--- src/rtl/spi_segment_rx_pkg.sv ---
// Shared constants for the SPI segment receiver: command codes, FSM encoding
// and control-register bit positions.
package spi_segment_rx_pkg;

    // Command byte values (first byte of each 16-bit frame)
    localparam logic [7:0] CMD_WR_SEG  = 8'h01;
    localparam logic [7:0] CMD_WR_CTRL = 8'h02;
    localparam logic [7:0] CMD_RD_SEG  = 8'h81;

    // Frame FSM encoding
    localparam logic [1:0] ST_IDLE = 2'd0;
    localparam logic [1:0] ST_CMD  = 2'd1;
    localparam logic [1:0] ST_DATA = 2'd2;
    localparam logic [1:0] ST_DONE = 2'd3;

    // ctrl_reg bit assignments; remaining bits are stored but reserved
    localparam int unsigned CTRL_BLANK = 0;

    localparam int unsigned FRAME_BITS = 16;

endpackage

--- src/rtl/spi_input_sync.sv ---
// Multi-stage synchronizer for one asynchronous pin plus rise/fall detection
// on the synchronized value.
module spi_input_sync #(
    parameter int unsigned STAGES    = 2,
    parameter logic        RESET_VAL = 1'b0
) (
    input  logic i_clk,
    input  logic i_rst_n,
    input  logic i_pin,
    output logic o_sync,
    output logic o_rise,
    output logic o_fall
);

    logic [STAGES-1:0] r_sync;
    logic              r_prev;

    // Shift the pin through the synchronizer and keep the previous synced value
    always_ff @(posedge i_clk or negedge i_rst_n) begin
        if (!i_rst_n) begin
            r_sync <= {STAGES{RESET_VAL}};
            r_prev <= RESET_VAL;
        end else begin
            r_sync <= {r_sync[STAGES-2:0], i_pin};
            r_prev <= r_sync[STAGES-1];
        end
    end

    assign o_sync = r_sync[STAGES-1];
    assign o_rise = r_sync[STAGES-1] & ~r_prev;
    assign o_fall = ~r_sync[STAGES-1] & r_prev;

endmodule

--- src/rtl/spi_segment_rx.sv ---
// SPI mode-0 slave that decodes 16-bit cmd/data frames into the segment
// pattern and control registers, with readback of the pattern on MISO.
module spi_segment_rx
    import spi_segment_rx_pkg::*;
#(
    parameter int unsigned SYNC_STAGES = 2,
    parameter logic [7:0]  SEG_RESET   = 8'h00,
    parameter logic [7:0]  CTRL_RESET  = 8'h00
) (
    input  logic       clk,
    input  logic       rst_n,
    input  logic       ena,
    input  logic       spi_sclk,
    input  logic       spi_cs_n,
    input  logic       spi_mosi,
    output logic       spi_miso,
    output logic       spi_miso_oe,
    output logic [7:0] seg_pattern,
    output logic [7:0] ctrl_reg,
    output logic       wr_strobe,
    output logic       frame_err
);

    logic w_sclk_sync_unused;
    logic w_sclk_rise;
    logic w_sclk_fall;
    logic w_cs_sync;
    logic w_cs_rise;
    logic w_cs_fall;
    logic w_mosi;
    logic w_mosi_rise_unused;
    logic w_mosi_fall_unused;

    spi_input_sync #(
        .STAGES    (SYNC_STAGES),
        .RESET_VAL (1'b0)
    ) u_sync_sclk (
        .i_clk   (clk),
        .i_rst_n (rst_n),
        .i_pin   (spi_sclk),
        .o_sync  (w_sclk_sync_unused),
        .o_rise  (w_sclk_rise),
        .o_fall  (w_sclk_fall)
    );

    spi_input_sync #(
        .STAGES    (SYNC_STAGES),
        .RESET_VAL (1'b1)
    ) u_sync_cs (
        .i_clk   (clk),
        .i_rst_n (rst_n),
        .i_pin   (spi_cs_n),
        .o_sync  (w_cs_sync),
        .o_rise  (w_cs_rise),
        .o_fall  (w_cs_fall)
    );

    spi_input_sync #(
        .STAGES    (SYNC_STAGES),
        .RESET_VAL (1'b0)
    ) u_sync_mosi (
        .i_clk   (clk),
        .i_rst_n (rst_n),
        .i_pin   (spi_mosi),
        .o_sync  (w_mosi),
        .o_rise  (w_mosi_rise_unused),
        .o_fall  (w_mosi_fall_unused)
    );

    logic [1:0] r_state;
    logic [3:0] r_bit_cnt;
    logic [7:0] r_shift;
    logic [7:0] r_cmd;
    logic       r_ovf;
    logic [7:0] r_seg;
    logic [7:0] r_ctrl;
    logic       r_wr_strobe;
    logic       r_frame_err;
    logic [7:0] r_tx;
    logic       r_tx_active;

    logic [1:0] w_state_nxt;
    logic [3:0] w_bit_cnt_nxt;
    logic [7:0] w_shift_nxt;
    logic [7:0] w_cmd_nxt;
    logic       w_ovf_nxt;
    logic [7:0] w_seg_nxt;
    logic [7:0] w_ctrl_nxt;
    logic       w_wr_nxt;
    logic       w_err_nxt;
    logic [7:0] w_tx_nxt;
    logic       w_tx_active_nxt;
    logic [7:0] w_byte;

    // Frame decode: state, bit counter, shifter, register writes and tx shifter
    always_comb begin
        w_state_nxt     = r_state;
        w_bit_cnt_nxt   = r_bit_cnt;
        w_shift_nxt     = r_shift;
        w_cmd_nxt       = r_cmd;
        w_ovf_nxt       = r_ovf;
        w_seg_nxt       = r_seg;
        w_ctrl_nxt      = r_ctrl;
        w_wr_nxt        = 1'b0;
        w_err_nxt       = 1'b0;
        w_tx_nxt        = r_tx;
        w_tx_active_nxt = r_tx_active;
        w_byte          = {r_shift[6:0], w_mosi};

        if (!ena) begin
            // Disable silently drops any frame in progress
            w_state_nxt   = ST_IDLE;
            w_bit_cnt_nxt = 4'd0;
            w_ovf_nxt     = 1'b0;
        end else begin
            case (r_state)
                ST_IDLE: begin
                    if (w_cs_fall) begin
                        w_state_nxt   = ST_CMD;
                        w_bit_cnt_nxt = 4'd0;
                        w_ovf_nxt     = 1'b0;
                    end
                end
                ST_CMD: begin
                    // cs_n rise takes priority over a coincident sclk rise
                    if (w_cs_rise) begin
                        w_state_nxt = ST_IDLE;
                        w_err_nxt   = 1'b1;
                    end else if (w_sclk_rise) begin
                        w_shift_nxt   = w_byte;
                        w_bit_cnt_nxt = r_bit_cnt + 4'd1;
                        if (r_bit_cnt == 4'd7) begin
                            w_cmd_nxt   = w_byte;
                            w_state_nxt = ST_DATA;
                        end
                    end
                end
                ST_DATA: begin
                    if (w_cs_rise) begin
                        w_state_nxt = ST_IDLE;
                        w_err_nxt   = 1'b1;
                    end else if (w_sclk_rise) begin
                        w_shift_nxt   = w_byte;
                        w_bit_cnt_nxt = r_bit_cnt + 4'd1;
                        if (r_bit_cnt == 4'(FRAME_BITS - 1)) begin
                            w_state_nxt = ST_DONE;
                            if (r_cmd == CMD_WR_SEG) begin
                                w_seg_nxt = w_byte;
                                w_wr_nxt  = 1'b1;
                            end else if (r_cmd == CMD_WR_CTRL) begin
                                w_ctrl_nxt = w_byte;
                                w_wr_nxt   = 1'b1;
                            end
                        end
                    end else if (w_sclk_fall) begin
                        // First fall of the data phase loads the readback byte
                        if (r_tx_active) begin
                            w_tx_nxt = {r_tx[6:0], 1'b0};
                        end else if (r_bit_cnt == 4'd8 && r_cmd == CMD_RD_SEG) begin
                            w_tx_nxt        = r_seg;
                            w_tx_active_nxt = 1'b1;
                        end
                    end
                end
                ST_DONE: begin
                    if (w_cs_rise) begin
                        w_state_nxt = ST_IDLE;
                        w_err_nxt   = r_ovf;
                        w_ovf_nxt   = 1'b0;
                    end else if (w_sclk_rise) begin
                        w_ovf_nxt = 1'b1;
                    end
                end
                default: w_state_nxt = ST_IDLE;
            endcase
        end

        // MISO only carries data while a read data phase is in progress
        if (w_state_nxt != ST_DATA) begin
            w_tx_active_nxt = 1'b0;
        end
    end

    // State and register update
    always_ff @(posedge clk or negedge rst_n) begin
        if (!rst_n) begin
            r_state     <= ST_IDLE;
            r_bit_cnt   <= 4'd0;
            r_shift     <= 8'h00;
            r_cmd       <= 8'h00;
            r_ovf       <= 1'b0;
            r_seg       <= SEG_RESET;
            r_ctrl      <= CTRL_RESET;
            r_wr_strobe <= 1'b0;
            r_frame_err <= 1'b0;
            r_tx        <= 8'h00;
            r_tx_active <= 1'b0;
        end else begin
            r_state     <= w_state_nxt;
            r_bit_cnt   <= w_bit_cnt_nxt;
            r_shift     <= w_shift_nxt;
            r_cmd       <= w_cmd_nxt;
            r_ovf       <= w_ovf_nxt;
            r_seg       <= w_seg_nxt;
            r_ctrl      <= w_ctrl_nxt;
            r_wr_strobe <= w_wr_nxt;
            r_frame_err <= w_err_nxt;
            r_tx        <= w_tx_nxt;
            r_tx_active <= w_tx_active_nxt;
        end
    end

    assign seg_pattern = r_seg;
    assign ctrl_reg    = r_ctrl;
    assign wr_strobe   = r_wr_strobe;
    assign frame_err   = r_frame_err;
    assign spi_miso    = r_tx_active & r_tx[7];
    assign spi_miso_oe = ena & ~w_cs_sync;

endmodule

--- config.mk ---
export PLATFORM = asap7
export DESIGN_NAME = spi_segment_rx
export DESIGN_NICKNAME = d
export VERILOG_FILES = /design/src/rtl/spi_segment_rx_pkg.sv /design/src/rtl/spi_input_sync.sv /design/src/rtl/spi_segment_rx.sv
export SDC_FILE = /design/constraint.sdc
export NUM_CORES = 1
export LEC_CHECK = 0
export BUFFER_PORTS_ARGS = -buffer_cell BUFx2_ASAP7_75t_R
export CORE_ASPECT_RATIO = 0.9
export CORE_UTILIZATION = 39
export CORNER = WC
export DETAILED_ROUTE_END_ITERATION = 6
export GPL_TIMING_DRIVEN = 0
export PLACE_DENSITY_LB_ADDON = 0.1
export SYNTH_ARGS = -nofsm -noshare
export SYNTH_HDL_FRONTEND = slang
export SYNTH_HIERARCHICAL = 1
export SYNTH_MINIMUM_KEEP_SIZE = 0
export SYNTH_SLANG_ARGS = --single-unit
--- constraint.sdc ---
# times in ps, capacitances in fF
create_clock -name clk -period 850 [get_ports clk]
set_clock_uncertainty 10 [all_clocks]
set_input_delay 127.5 -clock clk [delete_from_list [all_inputs] [get_ports clk]]
set_output_delay 127.5 -clock clk [all_outputs]
set_load 3 [all_outputs]
==> results of run 1 <==
## per-layer routing
metal | track usage, % | up-vias
M3 | 12.5 | 91
M6 | 0 | 0
M7 | 0 | -
M5 | 2.34 | 0
M4 | 1.74 | 22
M1 | - | 1028
M2 | 15.9 | 1544
## final timing paths
check                                       from                    end  slack [ps]
setup / recovery                    r_bit_cnt[3]            ctrl_reg[5]         374
hold / removal                          spi_mosi  u_sync_mosi/r_sync[0]          25
setup reg to reg                    r_bit_cnt[3]            ctrl_reg[5]         374
hold reg to reg            u_sync_sclk/r_sync[0]  u_sync_sclk/r_sync[1]          54
max in group asynchronous                  rst_n                r_tx[2]         663
min in group asynchronous                  rst_n  u_sync_mosi/r_sync[1]          30
## power by group
group | switching (W) | leakage (nW) | internal, W | total, W
Clock | 0.0000253 | 26.3 | 0.0000207 | 0.0000460
Sequential | 0.00000292 | 142 | 0.0000485 | 0.0000516
Combinational | 0.00000584 | 357 | 0.00000371 | 0.00000991
## worst max-delay path, cell delays in order (launching register included)
cell and delay [ps]:
DFFASRHQNx1 115, INVx1 52, AND5x1 71, AND5x1 97, BUFx3 62, OA21x2 39
## stage by stage
| step | utilization, % | cell area, um2 | setup WS [ps] |
|---|---|---|---|
| 2_1_floorplan | - | 43.8 | 409 |
| 3_3_place_gp | 46.7 | 47.6 | 356 |
| 3_5_place_dp | 47.2 | 48.2 | 352 |
| 4_1_cts | 48.8 | 49.8 | 376 |
| 5_1_grt | 48.8 | 49.8 | 360 |
| 6_report | 48.8 | 49.8 | 374 |
## layout make-up
class	count	area, um2
multi-input cells	160	16.7
tie cells	57	2.49
fillers	573	52.3
well taps	70	2.04
plain buffers	12	1.22
inverters	38	1.81
clock inverters	6	0.510
flip-flops and latches	57	21.6
clock buffers	10	1.09
repair buffers	27	2.33
==> results.txt, run 1 <==
unrepaired setup endpoints after global routing: false
M4 WL: 39 um
number of H-tree branching levels: 3
# resized after CTS: 0
later-pin clock latency in the skew report: 89 ps
number of placed instances, taps included: 421
part of the cycle the worst path needs: 56.0%
global-route usage over all layers: 6.60%
detailed-route wire length: 770 um
post-route worst hold slack: 25.3 ps
combined area of all synthesized cells: 41.5 um2
Cells on Worst Hold Path: 1
Final Slew Violations: 0
first drt pass iteration count: 3
fraction of layout instances using a drive strength above 1: 30.5%
routed vias: 2685
die height: 11.8 um
time the worst path needs with I/O delays and setup: 476 ps
Worst Tran Pin Value: 142 ps
root buffer selected by CTS: BUFx4
Finish-stage setup viols: 0
classification of the worst setup path: reg2reg
per-cell via count in the routed design: 6.14
First DRT Iteration DRCs: 52
top library cells by usage in the layout, fill and taps aside: DFFASRHQNx1, TIEHIx1, INVx1, BUFx2, NAND2x1
starting utilization of the core area: 40.6%
core area: 102 um2
width of the die: 12.9 um
uppermost metal layer occupied by signal nets: M5
wire length on M2: 333 um
number of buffers created by CTS: 9
Setup crit start kind: flop
total power: 0.000107 W
cell count after synthesis: 271
final sum of negative setup slack: 0 ps
Mapped Avg Cell Area: 0.153 um2
I/O pin total: 26
TritonCTS clock tree: done
R2R cell count: 5
nets: 368
Leakage Power: 525 nW
maximum capacitance violations: 0
GP Congestion: 0.512
Synth warnings: 35
type of destination of the critical path: flop
number of rows created at floorplan: 35
post-CTS repair timing setup buffer count: 0
antenna-violating nets left: 0
CTS sink cnt: 57
status: complete, no violations
worst hold-check path type: in2reg
CP Max Fanout: 10
final cell count without fillers: 437
M3 wire len: 375 um
maximum vdd ir drop: 0.831 mV
Hold Buf Count CTS: 0
Area Overhead vs Synth: 20.0%
Critical Path AT: 527 ps
worst path required time: 902 ps
wire length per cell: 1.76 um
Highest Clock Rate: 2.10 GHz
overall die area: 152 um2
Port Buffers: 25
number of failing hold endpoints at the final stage: 0
clock-pin slew of the registers on the worst-case setup and hold paths: 33 ps
maximum clock insertion buffer count: 2
number of remaining DRC errors: 0
HPWL after detailed placement: 555 um
PD cells: 2160 mW/mm2
pin count of the biggest net entering global routing: 22
Max transition margin: 55.7%
count of antenna diodes in the layout: 0
number of global-route vias before repair: 2518
total grt overflow: 0
first-pass GRT wire length: 1.26 mm
(Power assumes the default switching activity.)
==> run 2, diff against run 1 <==
clock period = 383 ps   (was 850 ps; I/O delays follow)
==> run 2 against run 1 <==
Compared with the run above:
- the run now ends with setup timing unresolved
- utilization grew 5.1 points
- first-iteration DRC count grew 48%
- combinational power grew to 2.7 times the previous value
- via count grew 8.6%
- critical path depth grew 1
- count of clock-buffer cells in the layout grew 5
- worst hold slack lost 16 ps
- non-clock buffer count grew 34
- total power grew 140%
- largest cell class unchanged
- fmax grew 7.0%
==> results.txt, run 2 (same netlist as run 1, synthesis figures left out) <==
maximum vdd ir drop: 1.94 mV (+130%)
maximum capacitance violations: 0 (unchanged)
overall die area: 152 um2 (unchanged)
number of global-route vias before repair: 2726 (+8.3%)
antenna-violating nets left: 0 (unchanged)
layout filler cell count: 542 (-5.4%)
cell area after layout: 55.0 um2 (+11%)
FF-to-FF setup slack: -62 ps (-436 ps)
Cells on Worst Hold Path: 3 (+2)
root buffer selected by CTS: BUFx4
worst r2r src: r_cmd[2]
TritonCTS clock tree: done
starting utilization of the core area: 40.6% (unchanged)
sequential share of power: 44.4% (-3.6 points)
maximum clock insertion buffer count: 2 (unchanged)
post-route worst hold slack: 9.28 ps (-16.0 ps)
count of antenna diodes in the layout: 0 (unchanged)
HPWL after detailed placement: 549 um (-1.1%)
Port Buffers: 25 (unchanged)
number of buffers created by CTS: 9 (unchanged)
classification of the worst setup path: reg2reg
worst path required time: 427 ps (-475 ps)
Highest Clock Rate: 2.25 GHz (+7.0%)
detailed-route wire length: 824 um (+7.0%)
top library cells by usage in the layout, fill and taps aside: DFFASRHQNx1, TIEHIx1, BUFx2, INVx1, NAND2x1
Finish-stage setup viols: 36 (+36)
Sw Pwr: 0.0000708 W (+110%)
Final Slew Violations: 0 (unchanged)
critical register-to-register path endpoint: r_tx[0]
total grt overflow: 0 (unchanged)
global-route usage over all layers: 6.99% (+0.39 points)
worst setup margin: -61.6 ps (-436 ps)
kind of cell with the highest combined delay on the critical path: simple AND/OR/NAND/NOR gates
later-pin clock latency in the skew report: 88 ps (about the same)
Critical Path AT: 488 ps (-39 ps)
CP Max Fanout: 5 (-5)
violations in the final reports: setup timing
Leakage Power: 652 nW (+24%)
net switching share of the total power: 27.5% (-4.1 points)
number of remaining DRC errors: 0 (unchanged)
Clock power frac: 45.1% (+2.3 points)
first drt pass iteration count: 3 (unchanged)
worst stage delay on the critical path: 100 ps (-14 ps)
core area: 102 um2 (unchanged)
routed vias: 2916 (+8.6%)
width of the die: 12.9 um (unchanged)
Max transition margin: 54.6% (-1.1 points)
clock-pin slew of the registers on the worst-case setup and hold paths: 30 ps (-3 ps)
first-pass GRT wire length: 1.34 mm (+6.9%)
series of cell instances along the critical path: INVx1 -> OR4x1 -> OR5x1 -> BUFx6f -> OR4x2 -> OAI21x1
pin count of the biggest net entering global routing: 28 (+27%)
internal power contribution: 0.000186 W (+160%)
I/O pin total: 26 (unchanged)
nets: 403 (+9.5%)
Setup crit start kind: flop
Area after DPL: 49.4 um2 (+2.6%)
number of failing hold endpoints at the final stage: 0 (unchanged)
R2R cell count: 6 (+1)
type of destination of the critical path: flop
number of H-tree branching levels: 3 (unchanged)
PD cells: 4680 mW/mm2 (+120%)
Critical-path top delay cell: DFFASRHQNx1
fraction of layout instances using a drive strength above 1: 38.8% (+8.3 points)
time the worst path needs with I/O delays and setup: 445 ps (-31.1 ps)
unrepaired setup endpoints after global routing: true
die height: 11.8 um (unchanged)
Area Overhead vs Synth: 32.6%
First DRT Iteration DRCs: 77 (+48%)
proportion of power drawn by combinational gates: 10.5% (+1.3 points)
per-cell via count in the routed design: 6.18 (+0.55%)
wire length per cell: 1.75 um (-0.92%)
terminating pin of the worst hold path: u_sync_mosi/r_sync[0]
part of the cycle the worst path needs: 116% (+60 points)
number of rows created at floorplan: 35 (unchanged)
GP Congestion: 0.530 (+3.6%)
status: finished with violations
Worst Tran Pin Value: 145 ps (+3.46 ps)
worst hold-check path type: in2reg
HP Start: spi_mosi
CTS sink cnt: 57 (unchanged)
worst path buffer plus inverter count: 2 (unchanged)
[run 2: repair_timing]
action	in CTS	in global routing
setup buffers	13	11
endpoints found under the hold margin	17	1
setup endpoints to repair	38	42
gates resized for setup	20	6
pin swaps	15	11
gates cloned	4	0
hold buffers	8	1
[run 2: final cells by class]
cell class | count | area [um2] | area share [%]
inverters | 38 | 1.91 | 3.47
well taps | 70 | 2.04 | 3.71
plain buffers | 10 | 1.41 | 2.57
clock inverters | 1 | 0.0729 | 0.133
multi-input cells | 161 | 18.1 | 32.9
tie cells | 57 | 2.49 | 4.53
repair buffers | 63 | 5.57 | 10.1
flip-flops and latches | 57 | 21.6 | 39.3
clock buffers | 15 | 1.79 | 3.26
[run 2: tightest hold or removal path, delay by kind of cell]
kind	cells	cell delay [ps]
buffers and inverters	3	75
[run 2: worst max path at each step]
stage,cells after the start,end,slack (ps),from
floorplan,6,r_tx[0],-47,r_cmd[3]
global placement,6,r_tx[0],-66,r_cmd[3]
detailed placement,6,r_tx[0],-68,r_cmd[4]
CTS,6,r_tx[7],-63,r_cmd[6]
global route,6,r_tx[7],-73,r_cmd[2]
finish,6,r_tx[0],-62,r_cmd[2]
[run 2: power groups by stage]
stage,sequential (W),combinational [W],clock [W]
3_5_place_dp,0.000117,0.0000223,0
3_3_place_gp,0.000117,0.0000208,0
6_report,0.000114,0.0000270,0.000116
5_1_grt,0.000115,0.0000285,0.000122
2_1_floorplan,0.000116,0.0000156,0
4_1_cts,0.000114,0.0000252,0.000117
[run 2: routing by layer]
metal | wire length [um] | share of wire [%] | GRT usage, % | vias to the layer above
M1 | - | - | - | 1100
M7 | 0 | 0 | 0 | -
M2 | 356 | 43 | 16.6 | 1686
M6 | 0 | 0 | 0 | 0
M5 | 20 | 2.4 | 2.29 | 0
M4 | 51 | 6.2 | 2.06 | 24
M3 | 395 | 48 | 13.4 | 106
[run 2: metrics by stage]
stage	std cells	utilization [%]	setup TNS, ps	total power, W	worst slack, ps
after floorplan	324	-	-531	0.000132	-46.8
after global placement	419	47.8	-1155	0.000138	-66.4
after detailed placement	421	48.4	-1199	0.000139	-67.9
after CTS	462	53.0	-989	0.000257	-63.2
after global routing	472	53.9	-1521	0.000266	-72.9
final	472	53.9	-1195	0.000258	-61.6
==> run 3, diff against run 2 <==
CORE_UTILIZATION = 45   (was 39)
SETUP_SLACK_MARGIN = 20.0   (was unset)
==> run 3 against run 2 <==
Compared with the run above:
- the flow still finishes with violations (setup timing)
- setup slack improved by 2.5 ps
- clock power fell by 15%
- register-to-register slack improved by 3 ps
- via count is 0.55% higher
- first-iteration DRC count shrank 38%
- non-clock buffer count up 23
- design area is 4.0% higher
- final cell count up 4.0%
- critical endpoint unchanged
- highest routed layer unchanged
==> results.txt, run 3 (same netlist as run 1, synthesis figures left out) <==
area used by multi-input combinational logic: 18.3 um2 (+0.89%)
maximum capacitance violations: 0 (unchanged)
Finish-stage setup viols: 41 (+14%)
layout filler cell count: 496 (-8.5%)
kind of cell with the highest combined delay on the critical path: simple AND/OR/NAND/NOR gates
cell area after layout: 57.2 um2 (+4.0%)
Leakage Power: 717 nW (+9.9%)
FF-to-FF setup slack: -59 ps (+3 ps)
clock-pin slew of the registers on the worst-case setup and hold paths: 47 ps (+17 ps)
time the worst path needs with I/O delays and setup: 442 ps (-2.53 ps)
core area: 89.5 um2 (-12%)
maximum clock insertion buffer count: 2 (unchanged)
number of remaining DRC errors: 0 (unchanged)
wire length per cell: 1.64 um (-6.2%)
Cells on Worst Hold Path: 4 (+1)
number of rows created at floorplan: 33 (-5.7%)
unrepaired setup endpoints after global routing: true
Worst Tran Pin Value: 130 ps (-15.4 ps)
starting utilization of the core area: 46.3% (+5.7 points)
PD cells: 4220 mW/mm2 (-9.8%)
part of the cycle the worst path needs: 115% (-0.66 points)
pin count of the biggest net entering global routing: 31 (+11%)
maximum vdd ir drop: 1.56 mV (-20%)
critical register-to-register path endpoint: r_tx[0]
Final Slew Violations: 0 (unchanged)
fraction of layout instances using a drive strength above 1: 42.1% (+3.3 points)
routed vias: 2932 (+0.55%)
Setup crit start kind: flop
worst setup margin: -59.0 ps (+2.53 ps)
Max transition margin: 59.4% (+4.8 points)
terminating pin of the worst hold path: u_sync_mosi/r_sync[0]
per-cell via count in the routed design: 5.97 (-3.3%)
Critical Path AT: 490 ps (+2 ps)
Critical-path top delay cell: DFFASRHQNx1
number of H-tree branching levels: 3 (unchanged)
setup slack at placement: -71.1 ps (-3.18 ps)
M3 wire len: 413 um (+4.6%)
later-pin clock latency in the skew report: 93 ps (+5 ps)
total grt overflow: 0 (unchanged)
Highest Clock Rate: 2.26 GHz (+0.57%)
sequential cell area: 21.6 um2 (unchanged)
width of the die: 12.1 um (-5.8%)
detailed-route wire length: 804 um (-2.4%)
overall die area: 135 um2 (-11%)
R2R cell count: 6 (unchanged)
First DRT Iteration DRCs: 48 (-38%)
M4 WL: 58 um (+14%)
number of buffers created by CTS: 9 (unchanged)
global-route usage over all layers: 7.70% (+0.71 points)
die height: 11.1 um (-5.7%)
I/O pin total: 26 (unchanged)
CTS sink cnt: 57 (unchanged)
status: finished with violations
root buffer selected by CTS: BUFx2
nets: 426 (+5.7%)
count of antenna diodes in the layout: 0 (unchanged)
HPWL after detailed placement: 537 um (-2.2%)
worst hold-check path type: in2reg
worst path required time: 431 ps (+5 ps)
first drt pass iteration count: 4 (+1)
CP Max Fanout: 6 (+1)
violations in the final reports: setup timing
type of destination of the critical path: flop
Area Overhead vs Synth: 37.9%
logic depth of the worst path, buffers included: 6 (unchanged)
Area after DPL: 49.5 um2 (+0.24%)
HP Start: spi_mosi
TritonCTS clock tree: done
series of cell instances along the critical path: INVx1 -> OR4x1 -> OR5x1 -> BUFx6f -> OR4x2 -> OAI21x1
leading cell type in the layout, fill and taps excluded: BUFx2
antenna-violating nets left: 0 (unchanged)
worst stage delay on the critical path: 104 ps (+4 ps)
number of failing hold endpoints at the final stage: 0 (unchanged)
classification of the worst setup path: reg2reg
wire length on M2: 315 um (-12%)
worst r2r src: r_cmd[2]
worst path buffer plus inverter count: 2 (unchanged)
first-pass GRT wire length: 1.32 mm (-1.6%)
Port Buffers: 25 (unchanged)
GP Congestion: 0.536 (+1.1%)
number of global-route vias before repair: 2796 (+2.6%)
top library cells by usage in the layout, fill and taps aside: BUFx2, DFFASRHQNx1, TIEHIx1, INVx1, NAND2x1
-- run 3: cell count changes in the layout (fill, tap and decap cells not counted), moves of 2 or more --
| cell | previous run | this run |
|---|---|---|
| BUFx2 | 53 | 73 |
| BUFx4 | 9 | 0 |
| BUFx6f | 12 | 22 |
| BUFx8 | 4 | 2 |
| NOR2x1 | 10 | 8 |
| NOR2x2 | 0 | 2 |
-- run 3: worst max path at each step --
stage,from,endpoint,slack [ps]
after detailed placement,r_cmd[4],r_tx[0],-71
after floorplan,r_cmd[3],r_tx[0],-47
after global placement,r_cmd[3],r_tx[0],-69
final,r_cmd[2],r_tx[0],-59
after CTS,r_cmd[4],r_tx[0],-70
after global routing,r_cmd[4],r_tx[0],-68
-- run 3: repair_timing --
| action | in CTS | in global routing |
|---|---|---|
| resized for setup | 20 | 22 |
| setup buffers | 24 | 18 |
| gates cloned | 3 | 0 |
| setup endpoints to repair | 46 | 48 |
| pin swaps | 21 | 16 |
| endpoints found under the hold margin | 60 | 1 |
| hold buffers | 12 | 1 |
-- run 3: layout make-up --
cell class	count	share of cell area [%]
tie cells	57	4.36
plain buffers	12	3.19
multi-input cells	161	31.9
inverters	38	3.21
clock buffers	13	2.29
well taps	66	3.36
repair buffers	84	13.5
flip-flops and latches	57	37.8
clock inverters	3	0.433
-- run 3: per-layer routing --
metal	GRT usage [%]	up-vias	part of all wire (%)
M1	-	1146	-
M2	16.7	1646	39
M3	16.3	123	51
M4	3.01	17	7.2
M5	1.40	0	2.0
M6	0	0	0
M7	0	-	0
-- run 3: power by group --
part / internal [W] / switching (W) / leakage, nW
clock: 0.0000473 / 0.0000509 / 25.1
combinational: 0.0000137 / 0.0000156 / 550
sequential: 0.000107 / 0.00000616 / 142
total: 0.000168 / 0.0000726 / 717
-- run 3: metrics by stage --
stage               std cells  hold WS, ps  power (W)  utilization, %  TNS [ps]
finish                    491         26.7   0.000242            63.9     -1289
global route              491         17.7   0.000250            63.9     -1675
global placement          415         54.3   0.000138            54.6     -1192
detailed placement        417         42.4   0.000140            55.3     -1164
floorplan                 324         4.61   0.000132               -      -532
CTS                       472         1.14   0.000241            61.4     -1109
-- run 3: worst reg2reg max path, stage delays in order, from the launching register on --
cell and delay (ps):
DFFASRHQNx1 104, INVx1 26, OR4x1 67, OR5x1 75, BUFx6f 39, OR4x2 73
OAI21x1 15
